This design was run with a modified .lib file in place of the original IHP SG13G2 PDK's. Gate delays, capacitances and power were changed (see the excerpt below), so these are not the results of the original IHP SG13G2. The PDK's .lef, .gds and wire RC files are unchanged.

## src/rtl/lcd_pkg.sv

```systemverilog
`default_nettype none
// lcd_pkg: FSM state type, default HD44780 timing, command codes. Rev 1.0.
// Optional power-up init sequence selected by LCD_INIT_SEQ_EN.
package lcd_pkg;

  localparam int LCD_T_AS_CYC    = 4;
  localparam int LCD_T_EN_CYC    = 12;
  localparam int LCD_T_H_CYC     = 4;
  localparam int LCD_T_SHORT_CYC = 2000;
  localparam int LCD_T_LONG_CYC  = 82000;

`ifdef LCD_INIT_SEQ_EN
  localparam int LCD_T_PWR_CYC = 750000;

  localparam logic [7:0] LCD_CMD_FUNCSET = 8'h38;
  localparam logic [7:0] LCD_CMD_DISPON  = 8'h0C;
  localparam logic [7:0] LCD_CMD_CLEAR   = 8'h01;
  localparam logic [7:0] LCD_CMD_ENTRY   = 8'h06;

  function automatic logic [7:0] init_cmd(input logic [1:0] idx);
    case (idx)
      2'd0:    return LCD_CMD_FUNCSET;
      2'd1:    return LCD_CMD_DISPON;
      2'd2:    return LCD_CMD_CLEAR;
      default: return LCD_CMD_ENTRY;
    endcase
  endfunction
`endif

  typedef enum logic [2:0] {
`ifdef LCD_INIT_SEQ_EN
    INIT_WAIT  = 3'd0,
    INIT_ISSUE = 3'd1,
`endif
    IDLE       = 3'd2,
    SETUP      = 3'd3,
    PULSE      = 3'd4,
    HOLD       = 3'd5,
    EXEC       = 3'd6
  } lcd_state_e;

  // Clear (0x01/0x00) and return-home (0x02/0x03) need the long execution wait.
  function automatic logic is_long_cmd(input logic rs, input logic [7:0] data);
    return !rs && (data[7:2] == 6'd0);
  endfunction

endpackage
`default_nettype wire

```

## src/rtl/lcd_bus_arbiter_if.sv

```systemverilog
`default_nettype none
// lcd_bus_arbiter_if: two-requester write handshake and status bundle. Rev 1.0.
interface lcd_bus_arbiter_if;
  logic [1:0]  req;
  logic [1:0]  req_rs;
  logic [15:0] req_data;
  logic [1:0]  ack;
  logic [1:0]  done;
  logic        busy;
  logic        init_done;

  modport master (output req, req_rs, req_data, input ack, done, busy, init_done);
  modport slave  (input req, req_rs, req_data, output ack, done, busy, init_done);
endinterface
`default_nettype wire

```

## src/rtl/lcd_rr_arb.sv

```systemverilog
`default_nettype none
// lcd_rr_arb: two-way round-robin selector, one-hot grant. Rev 1.0.
module lcd_rr_arb (
  input  logic [1:0] req,
  input  logic       ptr,
  output logic [1:0] grant
);
  // A lone request wins outright; the pointer only breaks ties.
  always_comb begin
    grant = req;
    if (req == 2'b11) grant = ptr ? 2'b10 : 2'b01;
  end
endmodule
`default_nettype wire

```

## src/rtl/lcd_bus_arbiter.sv

```systemverilog
`default_nettype none
// lcd_bus_arbiter: shares an HD44780 write bus between two requesters. Rev 1.0.
// Optional power-up init sequence selected by LCD_INIT_SEQ_EN.
module lcd_bus_arbiter
  import lcd_pkg::*;
#(
  parameter int T_AS_CYC    = LCD_T_AS_CYC,
  parameter int T_EN_CYC    = LCD_T_EN_CYC,
  parameter int T_H_CYC     = LCD_T_H_CYC,
  parameter int T_SHORT_CYC = LCD_T_SHORT_CYC,
  parameter int T_LONG_CYC  = LCD_T_LONG_CYC
`ifdef LCD_INIT_SEQ_EN
  , parameter int T_PWR_CYC = LCD_T_PWR_CYC
`endif
) (
  input  logic             CLOCK_50,
  input  logic             RESET_N,
  lcd_bus_arbiter_if.slave bus,
  output logic [7:0]       LCD_DATA,
  output logic             LCD_RS,
  output logic             LCD_EN,
  output logic             LCD_RW,
  output logic             LCD_ON,
  output logic             LCD_BLON
);

  localparam logic [19:0] LOAD_AS    = 20'(T_AS_CYC - 1);
  localparam logic [19:0] LOAD_EN    = 20'(T_EN_CYC - 1);
  localparam logic [19:0] LOAD_H     = 20'(T_H_CYC - 1);
  localparam logic [19:0] LOAD_SHORT = 20'(T_SHORT_CYC - 1);
  localparam logic [19:0] LOAD_LONG  = 20'(T_LONG_CYC - 1);
`ifdef LCD_INIT_SEQ_EN
  localparam logic [19:0] LOAD_PWR   = 20'(T_PWR_CYC - 1);
`endif

  lcd_state_e  state;
  logic [19:0] cnt;
  logic [19:0] exec_len;
  logic [1:0]  ack, done, grant;
  logic        busy, init_done;
  logic        ptr, owner, exec_long, is_user;
  logic        sel_owner, sel_rs;
  logic [7:0]  sel_data;
`ifdef LCD_INIT_SEQ_EN
  logic [1:0]  init_idx;
  logic        in_init;
  assign is_user = !in_init;
`else
  assign is_user = 1'b1;
`endif

  assign LCD_RW   = 1'b0;
  assign LCD_ON   = 1'b1;
  assign LCD_BLON = 1'b1;

  assign bus.ack       = ack;
  assign bus.done      = done;
  assign bus.busy      = busy;
  assign bus.init_done = init_done;

  lcd_rr_arb u_rr_arb (.req(bus.req), .ptr(ptr), .grant(grant));

  assign sel_owner = grant[1];
  assign sel_data  = sel_owner ? bus.req_data[15:8] : bus.req_data[7:0];
  assign sel_rs    = bus.req_rs[sel_owner];
  assign exec_len  = exec_long ? LOAD_LONG : LOAD_SHORT;

  always_ff @(posedge CLOCK_50 or negedge RESET_N) begin
    if (!RESET_N) begin
`ifdef LCD_INIT_SEQ_EN
      state    <= INIT_WAIT;
      cnt      <= LOAD_PWR;
      init_idx <= 2'd0;
      in_init  <= 1'b1;
`else
      state    <= IDLE;
      cnt      <= '0;
`endif
      LCD_DATA  <= '0;
      LCD_RS    <= 1'b0;
      LCD_EN    <= 1'b0;
      ack       <= '0;
      done      <= '0;
      busy      <= 1'b0;
      init_done <= 1'b0;
      ptr       <= 1'b0;
      owner     <= 1'b0;
      exec_long <= 1'b0;
    end else begin
      ack  <= '0;
      done <= '0;
`ifndef LCD_INIT_SEQ_EN
      init_done <= 1'b1;
`endif
      case (state)
`ifdef LCD_INIT_SEQ_EN
        INIT_WAIT: begin
          busy <= 1'b1;
          if (cnt == '0) state <= INIT_ISSUE;
          else           cnt   <= cnt - 20'd1;
        end
        INIT_ISSUE: begin
          LCD_DATA  <= init_cmd(init_idx);
          LCD_RS    <= 1'b0;
          exec_long <= is_long_cmd(1'b0, init_cmd(init_idx));
          cnt       <= LOAD_AS;
          state     <= SETUP;
        end
`endif
        IDLE: begin
          if (init_done && grant != 2'b00) begin
            owner     <= sel_owner;
            LCD_DATA  <= sel_data;
            LCD_RS    <= sel_rs;
            exec_long <= is_long_cmd(sel_rs, sel_data);
            ack       <= grant;
            busy      <= 1'b1;
            ptr       <= grant[0];
            cnt       <= LOAD_AS;
            state     <= SETUP;
          end
        end
        SETUP: begin
          if (cnt == '0) begin
            LCD_EN <= 1'b1;
            cnt    <= LOAD_EN;
            state  <= PULSE;
          end else cnt <= cnt - 20'd1;
        end
        PULSE: begin
          if (cnt == '0) begin
            LCD_EN <= 1'b0;
            cnt    <= LOAD_H;
            state  <= HOLD;
          end else cnt <= cnt - 20'd1;
        end
        HOLD: begin
          if (cnt == '0) begin
            cnt   <= exec_len;
            state <= EXEC;
            if (exec_len == '0 && is_user) done[owner] <= 1'b1;
          end else cnt <= cnt - 20'd1;
        end
        EXEC: begin
          // done is registered, so it is launched one count early to land on the last cycle.
          if (cnt == '0) begin
`ifdef LCD_INIT_SEQ_EN
            if (in_init) begin
              if (init_idx == 2'd3) begin
                in_init   <= 1'b0;
                init_done <= 1'b1;
                busy      <= 1'b0;
                state     <= IDLE;
              end else begin
                init_idx <= init_idx + 2'd1;
                state    <= INIT_ISSUE;
              end
            end else
`endif
            begin
              busy  <= 1'b0;
              state <= IDLE;
            end
          end else begin
            cnt <= cnt - 20'd1;
            if (cnt == 20'd1 && is_user) done[owner] <= 1'b1;
          end
        end
        default: state <= IDLE;
      endcase
    end
  end

endmodule
`default_nettype wire
```

## src/flat_wrapper.sv

```systemverilog
// flat-port wrapper written by rule: the top's interface ports become plain ports
module lcd_bus_arbiter_flat import lcd_pkg::*;
#(
  parameter int T_AS_CYC    = LCD_T_AS_CYC,
  parameter int T_EN_CYC    = LCD_T_EN_CYC,
  parameter int T_H_CYC     = LCD_T_H_CYC,
  parameter int T_SHORT_CYC = LCD_T_SHORT_CYC,
  parameter int T_LONG_CYC  = LCD_T_LONG_CYC

)
  (CLOCK_50, RESET_N, LCD_DATA, LCD_RS, LCD_EN, LCD_RW, LCD_ON, LCD_BLON, bus_req, bus_req_rs, bus_req_data, bus_ack, bus_done, bus_busy, bus_init_done);
  lcd_bus_arbiter_if bus_i ();
  input  logic CLOCK_50;
  input  logic RESET_N;
  output logic [7:0] LCD_DATA;
  output logic LCD_RS;
  output logic LCD_EN;
  output logic LCD_RW;
  output logic LCD_ON;
  output logic LCD_BLON;
  input wire logic [$bits(bus_i.req)-1:0] bus_req;
  input wire logic [$bits(bus_i.req_rs)-1:0] bus_req_rs;
  input wire logic [$bits(bus_i.req_data)-1:0] bus_req_data;
  output wire logic [$bits(bus_i.ack)-1:0] bus_ack;
  output wire logic [$bits(bus_i.done)-1:0] bus_done;
  output wire logic [$bits(bus_i.busy)-1:0] bus_busy;
  output wire logic [$bits(bus_i.init_done)-1:0] bus_init_done;
  assign bus_i.req = bus_req;
  assign bus_i.req_rs = bus_req_rs;
  assign bus_i.req_data = bus_req_data;
  assign bus_ack = bus_i.ack;
  assign bus_done = bus_i.done;
  assign bus_busy = bus_i.busy;
  assign bus_init_done = bus_i.init_done;
  lcd_bus_arbiter #(.T_AS_CYC(T_AS_CYC), .T_EN_CYC(T_EN_CYC), .T_H_CYC(T_H_CYC), .T_SHORT_CYC(T_SHORT_CYC), .T_LONG_CYC(T_LONG_CYC)) u_core (.CLOCK_50(CLOCK_50), .RESET_N(RESET_N), .bus(bus_i), .LCD_DATA(LCD_DATA), .LCD_RS(LCD_RS), .LCD_EN(LCD_EN), .LCD_RW(LCD_RW), .LCD_ON(LCD_ON), .LCD_BLON(LCD_BLON));
endmodule
```

## config.mk

```make
export PLATFORM = ihp-sg13g2
export DESIGN_NAME = lcd_bus_arbiter_flat
export DESIGN_NICKNAME = d
export VERILOG_FILES = /design/src/rtl/lcd_pkg.sv /design/src/rtl/lcd_bus_arbiter_if.sv /design/src/rtl/lcd_rr_arb.sv /design/src/rtl/lcd_bus_arbiter.sv /design/src/flat_wrapper.sv
export SDC_FILE = /design/constraint.sdc
export NUM_CORES = 1
export LEC_CHECK = 0
export ABC_AREA = 1
export ABC_CLOCK_PERIOD_IN_PS = 1680
export BUFFER_PORTS_ARGS = -buffer_cell sg13g2_buf_2
export CORE_ASPECT_RATIO = 0.6
export CORE_MARGIN = 30
export CORE_UTILIZATION = 50
export CTS_CLUSTER_DIAMETER = 80
export DETAILED_ROUTE_END_ITERATION = 12
export HOLD_SLACK_MARGIN = 0.1
export LIB_FILES = /design/modified/sg13g2_stdcell_typ_1p20V_25C.lib
export PLACE_DENSITY = 0.73
export SLEW_MARGIN = 5
export SYNTH_ARGS = -nofsm -noshare
export SYNTH_HDL_FRONTEND = slang
export SYNTH_SLANG_ARGS = --single-unit
```

## constraint.sdc

```tcl
create_clock -name CLOCK_50 -period 1.68 [get_ports CLOCK_50]
set_input_delay 0.084 -clock CLOCK_50 [delete_from_list [all_inputs] [get_ports CLOCK_50]]
set_output_delay 0.084 -clock CLOCK_50 [all_outputs]
set_load 0.05 [all_outputs]
```

## ihp-sg13g2_excerpts/config.mk

```make
# From ihp-sg13g2/config.mk (excerpt)
# A value set with ?= is a default, which the design's own settings replace.
export DONT_USE_CELLS += \
sg13g2_lgcp_1 \
sg13g2_sighold \
sg13g2_slgcp_1 \
sg13g2_dfrbp_2
export MIN_ROUTING_LAYER    ?= Metal2
export MAX_ROUTING_LAYER    ?= Metal5
```

## ihp-sg13g2_excerpts/tech.lef

```lef
# From ihp-sg13g2/lef/sg13g2_tech.lef (excerpt)
LAYER Metal1
  TYPE ROUTING ;
  DIRECTION HORIZONTAL ;
  PITCH 0.42 ;
  WIDTH 0.16 ;
END Metal1
LAYER Metal2
  TYPE ROUTING ;
  DIRECTION VERTICAL ;
  PITCH 0.48 ;
  WIDTH 0.20 ;
END Metal2
LAYER Metal3
  TYPE ROUTING ;
  DIRECTION HORIZONTAL ;
  PITCH 0.42 ;
  WIDTH 0.20 ;
END Metal3
LAYER Metal4
  TYPE ROUTING ;
  DIRECTION VERTICAL ;
  PITCH 0.48 ;
  WIDTH 0.20 ;
END Metal4
LAYER Metal5
  TYPE ROUTING ;
  DIRECTION HORIZONTAL ;
  PITCH 0.42 ;
  WIDTH 0.20 ;
END Metal5
# From ihp-sg13g2/lef/sg13g2_stdcell.lef (excerpt)
SITE CoreSite
  CLASS CORE ;
  SIZE 0.48 BY 3.78 ;
END CoreSite
```

## ihp-sg13g2_excerpts/setRC.tcl

```tcl
# From ihp-sg13g2/setRC.tcl (excerpt)
# kohm/um and pF/um, for estimates until the routed wires are extracted.
set_layer_rc -layer Metal2 -resistance 2.53519E-03 -capacitance 1.69121E-04
set_layer_rc -layer Metal3 -resistance 1.54329E-03 -capacitance 1.82832E-04
set_layer_rc -layer Metal4 -resistance 6.31424E-04 -capacitance 1.66454E-04
set_layer_rc -layer Metal5 -resistance 6.84051E-04 -capacitance 8.57431E-05
set_wire_rc -signal -resistance 2.07259E-03 -capacitance 1.73072E-04
set_wire_rc -clock -resistance 2.48603E-03 -capacitance 1.44812E-04
```

## ihp-sg13g2_excerpts/modified/cells.lib

```liberty
/* modified .lib (not the original values) */
/* An excerpt, not the whole library; the values are the modified ones that the flow read. Cells:
   for some kinds of gate, the type with the most instances after synthesis of run 1. It also covers
   part of the worst setup path after layout of run 1. Some of that path's arcs have their delay
   table, with only the index points near the path's slews and loads. The other tables are samples,
   cut to their first index points. Everything else is left out. */
/* /design/modified/sg13g2_stdcell_typ_1p20V_25C.lib (modified) */
library (sg13g2_stdcell_typ_1p20V_25C) {
  delay_model : table_lookup;
  capacitive_load_unit (1,pf);
  leakage_power_unit : "1pW";
  time_unit : "1ns";
  voltage_unit : "1V";
  input_threshold_pct_fall : 50;
  input_threshold_pct_rise : 50;
  nom_voltage : 1.2;
  output_threshold_pct_fall : 50;
  output_threshold_pct_rise : 50;
  slew_lower_threshold_pct_fall : 20;
  slew_lower_threshold_pct_rise : 20;
  slew_upper_threshold_pct_fall : 80;
  slew_upper_threshold_pct_rise : 80;
  power_lut_template (POWER_7x7ds1) {
    variable_1 : input_transition_time;
    variable_2 : total_output_net_capacitance;
  }
  lu_table_template (TIMING_DELAY_7x7ds1) {
    variable_1 : input_net_transition;
    variable_2 : total_output_net_capacitance;
  }
  power_lut_template (passive_POWER_7x1ds1) {
    variable_1 : input_transition_time;
  }
  cell (sg13g2_a21oi_1) {
    area : 9.072;
    cell_leakage_power : 151.11;
    pin (Y) {
      direction : "output";
      function : "!((A1*A2)+B1)";
      max_capacitance : 0.3;
      timing () {
        related_pin : "A1";
        timing_sense : negative_unate;
        timing_type : combinational;
        cell_rise (TIMING_DELAY_7x7ds1) {
          index_1 ("0.0186, 0.0966, 0.174");
          index_2 ("0.001, 0.0234");
          values ( \
            "0.0572304, 0.218018", \
            "0.0886303, 0.257618", \
            "0.105819, 0.290911" \
          );
        }
      }
    }
    pin (A1) {
      direction : "input";
      capacitance : 0.00370712;
      rise_capacitance : 0.00367268;
      fall_capacitance : 0.00374156;
    }
    pin (A2) {
      direction : "input";
      capacitance : 0.00375087;
      rise_capacitance : 0.00380786;
      fall_capacitance : 0.00369389;
    }
    pin (B1) {
      direction : "input";
      capacitance : 0.0035403;
      rise_capacitance : 0.00362702;
      fall_capacitance : 0.00345358;
    }
  }
  cell (sg13g2_buf_1) {
    area : 7.2576;
    cell_leakage_power : 126.865;
    pin (X) {
      direction : "output";
      function : "A";
      max_capacitance : 0.3;
    }
    pin (A) {
      direction : "input";
      capacitance : 0.00298767;
      rise_capacitance : 0.0030264;
      fall_capacitance : 0.00294895;
    }
  }
  cell (sg13g2_buf_2) {
    area : 9.072;
    pin (X) {
      direction : "output";
      function : "A";
      max_capacitance : 0.6;
      timing () {
        related_pin : "A";
        timing_sense : positive_unate;
        timing_type : combinational;
        cell_fall (TIMING_DELAY_7x7ds1) {
          index_1 ("0.0966, 0.174");
          index_2 ("0.001, 0.0468");
          values ( \
            "0.0817561, 0.134525", \
            "0.101793, 0.156162" \
          );
        }
      }
    }
    pin (A) {
      direction : "input";
      capacitance : 0.00345742;
      rise_capacitance : 0.00351516;
      fall_capacitance : 0.00339969;
    }
  }
  cell (sg13g2_dfrbpq_1) {
    area : 48.9888;
    cell_leakage_power : 1061.87;
    pin (Q) {
      direction : "output";
      function : "IQ";
      max_capacitance : 0.3;
      timing () {
        related_pin : "CLK";
        timing_sense : non_unate;
        timing_type : rising_edge;
        cell_fall (TIMING_DELAY_7x7ds1) {
          index_1 ("0.0186, 0.0966");
          index_2 ("0.001, 0.0234");
          values ( \
            "0.117257, 0.15893", \
            "0.145839, 0.187608" \
          );
        }
      }
    }
    pin (CLK) {
      direction : "input";
      capacitance : 0.00398834;
      rise_capacitance : 0.00427586;
      fall_capacitance : 0.00365289;
      internal_power () {
        rise_power (passive_POWER_7x1ds1) {
          index_1 ("0.0186, 0.0966, 0.174");
          values ( \
            "0.0156865, 0.0151379, 0.0151754" \
          );
        }
      }
    }
    pin (D) {
      direction : "input";
      capacitance : 0.00204425;
      rise_capacitance : 0.00202972;
      fall_capacitance : 0.0020588;
    }
    pin (RESET_B) {
      direction : "input";
      capacitance : 0.00732479;
      rise_capacitance : 0.00733909;
      fall_capacitance : 0.00731287;
    }
    ff (IQ,IQN) {
      clear : "RESET_B'";
      clocked_on : "CLK";
      next_state : "D";
    }
  }
  cell (sg13g2_inv_1) {
    area : 5.4432;
    cell_leakage_power : 81.9042;
    pin (Y) {
      direction : "output";
      function : "!(A)";
      max_capacitance : 0.3;
      internal_power () {
        related_pin : "A";
        rise_power (POWER_7x7ds1) {
          index_1 ("0.0186, 0.0966, 0.174");
          index_2 ("0.001, 0.0234, 0.039");
          values ( \
            "0.00171576, 0.00220636, 0.00219961", \
            "0.00171525, 0.00193326, 0.00201989", \
            "0.00192258, 0.00187032, 0.00192265" \
          );
        }
      }
    }
    pin (A) {
      direction : "input";
      capacitance : 0.00387106;
      rise_capacitance : 0.00394092;
      fall_capacitance : 0.00380121;
    }
  }
  cell (sg13g2_inv_2) {
    area : 7.2576;
    pin (Y) {
      direction : "output";
      function : "!(A)";
      max_capacitance : 0.6;
      timing () {
        related_pin : "A";
        timing_sense : negative_unate;
        timing_type : combinational;
        cell_fall (TIMING_DELAY_7x7ds1) {
          index_1 ("0.0186, 0.0966, 0.174, 0.3294");
          index_2 ("0.001, 0.0468");
          values ( \
            "0.0231858, 0.0960336", \
            "0.0458523, 0.157114", \
            "0.0575693, 0.202595", \
            "0.07227, 0.270514" \
          );
        }
      }
    }
    pin (A) {
      direction : "input";
      capacitance : 0.00766109;
      rise_capacitance : 0.00779814;
      fall_capacitance : 0.00752402;
    }
  }
  cell (sg13g2_mux2_1) {
    area : 18.144;
    cell_leakage_power : 438.483;
    pin (X) {
      direction : "output";
      function : "(!S*A0)+(S*A1)";
      max_capacitance : 0.3;
      timing () {
        related_pin : "A0";
        timing_sense : positive_unate;
        timing_type : combinational;
        cell_rise (TIMING_DELAY_7x7ds1) {
          index_1 ("0.0186, 0.0966, 0.174");
          index_2 ("0.001, 0.0234, 0.039");
          values ( \
            "0.0575442, 0.108982, 0.141314", \
            "0.0834113, 0.135091, 0.167494", \
            "0.101014, 0.153344, 0.185851" \
          );
        }
      }
    }
    pin (A0) {
      direction : "input";
      capacitance : 0.00400399;
      rise_capacitance : 0.00406513;
      fall_capacitance : 0.00394284;
    }
    pin (A1) {
      direction : "input";
      capacitance : 0.00415384;
      rise_capacitance : 0.00421474;
      fall_capacitance : 0.00409294;
    }
    pin (S) {
      direction : "input";
      capacitance : 0.00727245;
      rise_capacitance : 0.00733909;
      fall_capacitance : 0.0072058;
    }
  }
  cell (sg13g2_nand2_1) {
    area : 7.2576;
    cell_leakage_power : 168.178;
    pin (Y) {
      direction : "output";
      function : "!(A*B)";
      max_capacitance : 0.3;
      timing () {
        related_pin : "A";
        timing_sense : negative_unate;
        timing_type : combinational;
        cell_fall (TIMING_DELAY_7x7ds1) {
          index_1 ("0.0186, 0.0966, 0.174");
          index_2 ("0.001, 0.0234");
          values ( \
            "0.0256269, 0.105521", \
            "0.0449915, 0.140759", \
            "0.0559068, 0.171018" \
          );
        }
      }
      internal_power () {
        related_pin : "B";
        rise_power (POWER_7x7ds1) {
          index_1 ("0.0186, 0.0966");
          index_2 ("0.001, 0.0234, 0.039");
          values ( \
            "0.0017647, 0.00189817, 0.00187584", \
            "0.00162669, 0.00177502, 0.00177972" \
          );
        }
      }
    }
    pin (A) {
      direction : "input";
      capacitance : 0.00300137;
      rise_capacitance : 0.00304475;
      fall_capacitance : 0.00295799;
    }
    pin (B) {
      direction : "input";
      capacitance : 0.00309724;
      rise_capacitance : 0.00321987;
      fall_capacitance : 0.00297461;
    }
  }
  cell (sg13g2_nand2_2) {
    area : 10.8864;
    pin (Y) {
      direction : "output";
      function : "!(A*B)";
      max_capacitance : 0.6;
      timing () {
        related_pin : "A";
        timing_sense : negative_unate;
        timing_type : combinational;
        cell_fall (TIMING_DELAY_7x7ds1) {
          index_1 ("0.0186, 0.0966");
          index_2 ("0.001, 0.0468");
          values ( \
            "0.0235951, 0.109214", \
            "0.0413646, 0.144402" \
          );
        }
      }
    }
    pin (A) {
      direction : "input";
      capacitance : 0.00581528;
      rise_capacitance : 0.00591159;
      fall_capacitance : 0.00571899;
    }
    pin (B) {
      direction : "input";
      capacitance : 0.00594166;
      rise_capacitance : 0.0061904;
      fall_capacitance : 0.00569291;
    }
  }
  cell (sg13g2_nor2_1) {
    area : 7.2576;
    cell_leakage_power : 188.236;
    pin (Y) {
      direction : "output";
      function : "!(A+B)";
      max_capacitance : 0.3;
    }
    pin (A) {
      direction : "input";
      capacitance : 0.0031319;
      rise_capacitance : 0.00310255;
      fall_capacitance : 0.00316126;
    }
    pin (B) {
      direction : "input";
      capacitance : 0.00300663;
      rise_capacitance : 0.00308255;
      fall_capacitance : 0.0029307;
    }
  }
  cell (sg13g2_nor2_2) {
    area : 10.8864;
    pin (Y) {
      direction : "output";
      function : "!(A+B)";
      max_capacitance : 0.3;
      timing () {
        related_pin : "A";
        timing_sense : negative_unate;
        timing_type : combinational;
        cell_rise (TIMING_DELAY_7x7ds1) {
          index_1 ("0.0186, 0.0966, 0.174");
          index_2 ("0.0234, 0.039, 0.0648");
          values ( \
            "0.124258, 0.177325, 0.264702", \
            "0.160171, 0.21417, 0.302041", \
            "0.188054, 0.245203, 0.334824" \
          );
        }
      }
    }
    pin (A) {
      direction : "input";
      capacitance : 0.00597742;
      rise_capacitance : 0.00593033;
      fall_capacitance : 0.00602451;
    }
    pin (B) {
      direction : "input";
      capacitance : 0.00577245;
      rise_capacitance : 0.00592365;
      fall_capacitance : 0.00562124;
    }
  }
  cell (sg13g2_o21ai_1) {
    area : 9.072;
    cell_leakage_power : 164.632;
    pin (Y) {
      direction : "output";
      function : "!((A1+A2)*B1)";
      max_capacitance : 0.3;
      timing () {
        related_pin : "A1";
        timing_sense : negative_unate;
        timing_type : combinational;
        cell_rise (TIMING_DELAY_7x7ds1) {
          index_1 ("0.0186, 0.0966");
          index_2 ("0.001, 0.0234");
          values ( \
            "0.0681783, 0.2281", \
            "0.0972553, 0.261153" \
          );
        }
      }
    }
    pin (A1) {
      direction : "input";
      capacitance : 0.00515847;
      rise_capacitance : 0.0053002;
      fall_capacitance : 0.00501675;
    }
    pin (A2) {
      direction : "input";
      capacitance : 0.00511112;
      rise_capacitance : 0.00539714;
      fall_capacitance : 0.0048251;
    }
    pin (B1) {
      direction : "input";
      capacitance : 0.00491073;
      rise_capacitance : 0.00504842;
      fall_capacitance : 0.00477305;
    }
  }
  cell (sg13g2_or2_1) {
    area : 9.072;
    cell_leakage_power : 150.512;
    pin (X) {
      direction : "output";
      function : "(A+B)";
      max_capacitance : 0.3;
      timing () {
        related_pin : "A";
        timing_sense : positive_unate;
        timing_type : combinational;
        cell_rise (TIMING_DELAY_7x7ds1) {
          index_1 ("0.0186, 0.0966, 0.174");
          index_2 ("0.001, 0.0234");
          values ( \
            "0.0552394, 0.119894", \
            "0.0916598, 0.156827", \
            "0.115147, 0.181167" \
          );
        }
      }
    }
    pin (A) {
      direction : "input";
      capacitance : 0.00303656;
      rise_capacitance : 0.00302494;
      fall_capacitance : 0.00304817;
    }
    pin (B) {
      direction : "input";
      capacitance : 0.00282546;
      rise_capacitance : 0.00288922;
      fall_capacitance : 0.00276168;
    }
  }
  cell (sg13g2_tiehi) {
    area : 7.2576;
    cell_leakage_power : 83.6152;
    pin (L_HI) {
      direction : "output";
      function : "1";
    }
  }
  cell (sg13g2_xnor2_1) {
    area : 14.5152;
    cell_leakage_power : 329.156;
    pin (Y) {
      direction : "output";
      function : "!(A^B)";
      max_capacitance : 0.3;
      timing () {
        related_pin : "A";
        timing_sense : non_unate;
        timing_type : combinational;
        cell_rise (TIMING_DELAY_7x7ds1) {
          index_1 ("0.0186, 0.0966, 0.174");
          index_2 ("0.001, 0.0234, 0.039");
          values ( \
            "0.0761545, 0.260981, 0.386886", \
            "0.114713, 0.306016, 0.432431", \
            "0.138666, 0.344914, 0.47242" \
          );
        }
      }
    }
    pin (A) {
      direction : "input";
      capacitance : 0.00803916;
      rise_capacitance : 0.00808662;
      fall_capacitance : 0.0079917;
    }
    pin (B) {
      direction : "input";
      capacitance : 0.00727628;
      rise_capacitance : 0.00730674;
      fall_capacitance : 0.00724582;
    }
  }
}
```

The following results are with the modified .lib, not the original.
**Cells and area after synthesis of run 1, for the excerpt's cell types**

Instances and area:

| library cell | number | total area (um^2) |
|---|---|---|
| nand2_1 | 117 | 849.1 |
| dfrbpq_1 | 42 | 2,057.5 |
| inv_1 | 26 | 141.5 |
| o21ai_1 | 14 | 127.0 |
| nor2_1 | 14 | 101.6 |
| a21oi_1 | 8 | 72.6 |
| buf_1 | 7 | 50.8 |
| mux2_1 | 5 | 90.7 |
| nand2_2 | 5 | 54.4 |
| xnor2_1 | 3 | 43.5 |
| nor2_2 | 3 | 32.7 |
| buf_2 | 3 | 27.2 |
| inv_2 | 2 | 14.5 |
| or2_1 | 1 | 9.1 |
| tiehi | 1 | 7.3 |
| other types (13) | 55 | 553.3 |
| total | 306 | 4,232.9 |

**Cell delays on the worst setup path of the routed design of run 1**

With extracted wires. A load is pins plus wire; the timer also models wire resistance, so a delay can differ from the table's value at that load.

- Kind: flip-flop to flip-flop
- Clock arrival at the launching flip-flop: 0.2066 ns

Arc by arc:

| library cell | timing arc | transitions | input wire delay (ns) | input slew (ns) | fanout | output load (pF) | cell delay (ns) |
|---|---|---|---|---|---|---|---|
| dfrbpq_1 | CLK to Q | rise to fall | 0.0000 | 0.0411 | 5 | 0.0224 | 0.1653 |
| nor2_2 | A to Y | fall to rise | 0.0001 | 0.0580 | 4 | 0.0278 | 0.1573 |
| nand3_1 | C to Y | rise to fall | 0.0006 | 0.1524 | 3 | 0.0200 | 0.1873 |
| nor2b_2 | A to Y | fall to rise | 0.0003 | 0.1678 | 4 | 0.0231 | 0.1683 |
| nand4_1 | A to Y | rise to fall | 0.0003 | 0.1514 | 2 | 0.0131 | 0.1718 |
| buf_2 | A to X | fall to fall | 0.0001 | 0.1660 | 3 | 0.0205 | 0.1227 |
| nand2b_2 | B to Y | fall to rise | 0.0001 | 0.0396 | 1 | 0.0089 | 0.0321 |
| nand2_2 | A to Y | rise to fall | 0.0001 | 0.0320 | 2 | 0.0124 | 0.0486 |
| nand2_2 | A to Y | fall to rise | 0.0001 | 0.0531 | 8 | 0.0459 | 0.0878 |
| inv_2 | A to Y | rise to fall | 0.0006 | 0.1028 | 8 | 0.0355 | 0.1322 |
| buf_1 | A to X | fall to fall | 0.0002 | 0.1065 | 5 | 0.0232 | 0.1210 |
| nand2_1 | B to Y | fall to rise | 0.0003 | 0.0664 | 1 | 0.0045 | 0.0458 |
| nand2_1 | A to Y | rise to fall | 0.0000 | 0.0341 | 1 | 0.0045 | 0.0424 |

- Arrival time: 1.6921 ns
- Data required time: 1.8036 ns
- Slack: 0.1115 ns

The following results are with the modified .lib, not the original.
==> results of run 1 <==
[cells in the mapped netlist]
| cell | number |
|---|---|
| nor3_1 | 3 |
| a22oi_1 | 2 |
| tiehi | 1 |
| tielo | 1 |
| dfrbpq_1 | 42 |
| nand2b_1 | 15 |
| buf_1 | 7 |
| mux2_1 | 5 |
| a21o_1 | 1 |
| nor3_2 | 1 |
| xnor2_1 | 3 |
| or2_1 | 1 |
| nor2b_2 | 2 |
| buf_4 | 1 |
| o21ai_1 | 14 |
| buf_2 | 3 |
| nand2b_2 | 1 |
| a21oi_1 | 8 |
| nor2b_1 | 7 |
| nand4_1 | 5 |
| nand3_1 | 12 |
| nand2_1 | 117 |
| inv_1 | 26 |
| nand3b_1 | 4 |
| inv_2 | 2 |
| nor2_2 | 3 |
| nor2_1 | 14 |
| nand2_2 | 5 |
[flip-flops by register name, indices dropped and copies added, names as in the netlist, 2 cells and up]
register and count:
u_core.state 3, u_core.bus.done 2, u_core.LCD_DATA 8, u_core.bus.ack 2
u_core.cnt 20
[worst max-delay path: stages, from the launching register on]
cell      delay (ns)
dfrbpq_1        0.17
nor2_2          0.16
nand3_1         0.19
nor2b_2         0.17
nand4_1         0.17
buf_2           0.12
nand2b_2        0.03
nand2_2         0.05
nand2_2         0.09
inv_2           0.13
buf_1           0.12
nand2_1         0.05
nand2_1         0.04
[path summary, 6_finish.rpt]
| check | start | end | slack, ns | cells past startpoint |
|---|---|---|---|---|
| max | u_core.cnt[0]$_DFFE_PN0P_ | u_core.cnt[8]$_DFFE_PN0P_ | 0.11 | 12 |
| min | bus_req_data[0] | u_core.LCD_DATA[0]$_DFFE_PN0P_ | 0.11 | 3 |
| max reg2reg | u_core.cnt[0]$_DFFE_PN0P_ | u_core.cnt[8]$_DFFE_PN0P_ | 0.11 | 12 |
| min reg2reg | u_core.owner$_DFFE_PN0P_ | u_core.bus.done[0]$_DFF_PN0_ | 0.22 | 1 |
| max in group asynchronous | RESET_N | u_core.LCD_DATA[2]$_DFFE_PN0P_ | 0.79 | 4 |
| min in group asynchronous | RESET_N | u_core.cnt[17]$_DFFE_PN0P_ | 0.37 | 2 |
[metrics by stage]
step / instances / worst slack (ns) / hold WS [ns] / cell area [sq um] / utilization [%]
floorplan: 308 / 0.565 / 0.158 / 4250 / -
global placement: 353 / 0.243 / 0.208 / 4630 / 57.6
detailed placement: 353 / 0.111 / 0.216 / 4630 / 57.6
CTS: 374 / 0.105 / 0.101 / 4890 / 60.9
global route: 375 / 0.00419 / 0.115 / 4900 / 61.0
finish: 375 / 0.111 / 0.112 / 4900 / 61.0
[layer usage]
layer	GRT usage [%]	share of wire (%)
Metal2	11.7	53
Metal3	8.56	45
Metal4	0	2.0
Metal5	0	0
[final cells by class]
| cell class | count | area share [%] |
|---|---|---|
| clock buffers | 9 | 2.67 |
| clock inverters | 6 | 0.667 |
| inverters | 28 | 3.19 |
| multi-input cells | 223 | 39.0 |
| flip-flops and latches | 42 | 42.0 |
| tie cells | 4 | 0.593 |
| repair buffers | 63 | 11.9 |
[what timing repair did]
item | CTS | global route
setup endpoints to repair | 0 | 9
hold buffers | 6 | 0
hold endpoints to repair | 8 | 0
setup buffers | 0 | 1
[cells by family (layout without fill, tap and decap cells)]
| group | after synthesis | in the layout | share of synthesized area [%] |
|---|---|---|---|
| muxes | 5 | 5 | 2.14 |
| and+or+nand+nor | 190 | 190 | 36.5 |
| other | 2 | 4 | 0.343 |
| xor gates and xnor gates | 3 | 3 | 1.03 |
| DFF | 42 | 42 | 48.6 |
| buffers and inverters | 39 | 106 | 5.87 |
| AOI/OAI and AO/OA | 25 | 25 | 5.53 |
[where the power goes]
group / internal, mW / total [mW] / switching, mW
clock: 0.204 / 0.498 / 0.293
combinational: 0.0315 / 0.0770 / 0.0454
sequential: 1.86 / 1.86 / 0.000558
==> run summary, run 1 <==
Fmax - 0.638 GHz
Synth Cell Area - 0.00423 sq mm
Max rail drop VDD - 0.0111 V
Layout area overhead - 15.7%
Max-fanout violation count - 0
CTS tree - built
Pleak - 337 nW
Via count - 2063
Fin Setup TNS - 0 ns
Share of cells above drive strength 1 - 16.3%
Crit Path Category - reg -> reg
Iter 0 DRT Violations - 69
GRT Total Usage - 4.99%
Die Span Y - 131 um
Worst Path Arrival - 1.69 ns
Clock root cell - buf_4
Num rows - 18
Initial core utilization - 52.7%
Initial antenna violation count - 0
Antenna Diode Count - 0
NumNets Final - 393
Tot Pwr - 2.44 mW
DR pass1 iterations - 4
RePlAce Congestion - 0.468
Most common cell after layout, fill and taps aside - nand2_1
Die Area - 0.0235 sq mm
Worst Skew - 0.00548 ns
Share of the synthesized area in the top cell type - 48.6%
CP endpoint kind - register
Clk Latency, worst-skew pair - 0.21 ns
FILL cells - 436
Vias/cell - 5.50
Post-route clock period utilization - 93.4%
Antenna Nets Post-Route - 0
Pin count of the biggest net entering global routing - 9
GRT Residual Overflow - 0
H-tree depth - 3
Metal2 WL - 4390 um
Worst Tran Pin Value - 0.243 ns
Clock Pin Slew Worst Setup and Hold Paths - 0.04 ns
RSZ-0062 raised after global routing - no
CTS Sinks - 42
Synth warn - 1
CTS buffer count - 9
Post-synthesis area per instance - 13.8 sq um
Unique cell type count in the Yosys netlist - 28
Final hold vios - 0
Largest cells by area after synthesis - dfrbpq_1, nand2_1, inv_1, nand2b_1, o21ai_1
Metal3 WL - 3790 um
Final min period - 1.57 ns
Max Cap Viol - 0
Post-Route WL - 8350 um
Slew headroom - 90.3%
Most frequent cells in the layout - nand2_1, dfrbpq_1, buf_2
Outcome - finished, final reports clean
Port Buffers - 37
# setup viols final - 0
Startpoint Class - register
First-pass GRT wire length - 13100 um
Hold crit path type - in -> reg
Largest fanout on the critical path - 8
Tap cell count - 0
Die width - 179 um
CTS max path bufs - 2
# IOs - 41
FF/Latch Area - 0.00206 sq mm
DP HPWL - 6680 um
Cells after Synth - 306
Area leader, netlist - dfrbpq_1
Remaining DRCs - 0
Worst endpoint required time - 1.80 ns
Seq/Total Area, Yosys - 48.6%
Multi-input gate area - 0.00191 sq mm
Number of global-route vias before repair - 2130
#FFs+latches synth - 42
Max-slew violations - 0
WL per Instance - 22.3 um
PostCTS Resize Cnt - 0
Metal4 Wirelength - 163 um
Pwr/cell area - 498 mW/mm^2
Core area - 0.00803 sq mm
(Power assumes the default switching activity.)
==> run 2, diff against run 1 <==
- CTS_BUF_LIST: default -> sg13g2_buf_8
The following results are with the modified .lib, not the original.
==> run summary, run 2 (synthesis gave the netlist of run 1 again) <==
First-pass GRT wire length - 12900 um
Max reg flops - 20
CP endpoint kind - register
DR pass1 iterations - 4
Remaining DRCs - 0
Initial core utilization - 52.7%
CTS Sinks - 42
# setup viols final - 0
Post-place setup slack - 0.111 ns
Final hold vios - 0
Most common cell after layout, fill and taps aside - nand2_1
Metal4 Wirelength - 130 um
Most frequent cells in the layout - nand2_1, dfrbpq_1, buf_2
Core area - 0.00803 sq mm
Finished Layout Cells - 372
Most flop-heavy register - u_core.cnt
Post-route clock period utilization - 93.1%
Tot Pwr - 2.68 mW
Vias/cell - 5.45
CP Buf/Inv Count - 3
DR top layer - Metal4
Dpl cells - 353
Final WS setup - 0.116 ns
Metal2 WL - 4380 um
Worst Path Arrival - 1.63 ns
Outcome - finished, final reports clean
CTS buffer count - 9
Port Buffers - 37
Largest fanout on the critical path - 8
Via count - 2028
Pin count of the biggest net entering global routing - 9
Die Area - 0.0235 sq mm
Max Cap Viol - 0
NumNets Final - 390
Max-fanout violation count - 0
Final Hold Slack - 0.116 ns
Crit Path Category - reg -> reg
Die Span Y - 131 um
Hold crit path type - in -> reg
Clk Latency, worst-skew pair - 0.16 ns
CP peak stage delay - 0.18 ns
Worst Skew - 0.00347 ns
CP max-delay cell - nand3_1
Pleak - 335 nW
Worst-path cell chain - nor2_2, nand3_1, nor2b_2, nand4_1, buf_2, nand2b_2, nand2_2, nand2_2, inv_2, buf_1, nand2b_1, nand2_1
Pwr/cell area - 543 mW/mm^2
Worst endpoint required time - 1.75 ns
# IOs - 41
Fin Setup TNS - 0 ns
Slew headroom - 90.3%
GRT Residual Overflow - 0
Clock Pin Slew Worst Setup and Hold Paths - 0.03 ns
Tap cell count - 0
Num rows - 18
Worst Tran Pin Value - 0.243 ns
DP Area - 0.00463 sq mm
DP HPWL - 6680 um
Antenna Nets Post-Route - 0
Startpoint Class - register
Post-Route WL - 8290 um
Final core occ - 61.4%
Number of global-route vias before repair - 2107
WL per Instance - 22.3 um
RePlAce Congestion - 0.468
Share of cells above drive strength 1 - 16.4%
Metal3 WL - 3780 um
H-tree depth - 3
Die width - 179 um
CP delay by family, top - simple AND/OR/NAND/NOR gates
Max-slew violations - 0
Fmax - 0.640 GHz
Final instance area - 0.00493 sq mm
GRT Total Usage - 4.96%
Initial antenna violation count - 0
Clock root cell - buf_8
Antenna Diode Count - 0
Iter 0 DRT Violations - 49
Max rail drop VDD - 0.00770 V
Final min period - 1.56 ns
CP most frequent cell - nand2_2
CTS max path bufs - 2
Top flop regs - u_core.cnt (20), u_core.LCD_DATA (8), u_core.state (3)
Layout area overhead - 16.5%
CTS tree - built
==> run 2: cell types whose count changed in the layout (fill, tap and decap cells not counted), sizes merged <==
| cell | delta |
|---|---|
| dlygate4sd3 | -3 |
==> run 2: worst reg2reg max path: stages, from the launching register on <==
cell	delay, ns
dfrbpq_1	0.16
nor2_2	0.15
nand3_1	0.19
nor2b_2	0.17
nand4_1	0.18
buf_2	0.12
nand2b_2	0.03
nand2_2	0.05
nand2_2	0.09
inv_2	0.13
buf_1	0.12
nand2b_1	0.05
nand2_1	0.04
==> run 2: final cells by class <==
type                            instances  area (sq um)
Clock inverter                          6          32.7
Fill cell                             434          3100
Timing Repair Buffer                   60           532
Multi-Input combinational cell        223          1910
Tie cell                                4          29.0
Inverter                               28           156
Sequential cell                        42          2060
Clock buffer                            9           212
==> run 2: metal layers <==
metal   track usage, %  vias to the layer above
Metal1               -                     1112
Metal2            11.6                      893
Metal3            8.47                       23
Metal4          0.0558                        0
Metal5               0                        -
==> run 2: repair_timing <==
item	in CTS	in global routing
hold buffers	2	1
setup endpoints to repair	0	10
setup buffers	0	1
resized for setup	0	0
endpoints found under the hold margin	2	2
==> run 2: path summary, 6_finish.rpt <==
path,start,to,slack [ns],cells past startpoint
max in group asynchronous,RESET_N,u_core.LCD_DATA[2]$_DFFE_PN0P_,0.74,4
min in group asynchronous,RESET_N,u_core.cnt[18]$_DFFE_PN0P_,0.42,2
hold / removal,bus_req_data[8],u_core.LCD_DATA[0]$_DFFE_PN0P_,0.12,3
setup reg to reg,u_core.cnt[0]$_DFFE_PN0P_,u_core.cnt[4]$_DFFE_PN0P_,0.12,12
setup / recovery,u_core.cnt[0]$_DFFE_PN0P_,u_core.cnt[4]$_DFFE_PN0P_,0.12,12
hold reg to reg,u_core.owner$_DFFE_PN0P_,u_core.bus.done[0]$_DFF_PN0_,0.22,1
==> run 2: power breakdown <==
| group | total [mW] | switching [mW] | internal, mW |
|---|---|---|---|
| sequential | 1.87 | 0.000547 | 1.87 |
| combinational | 0.0725 | 0.0445 | 0.0279 |
| clock | 0.734 | 0.339 | 0.396 |
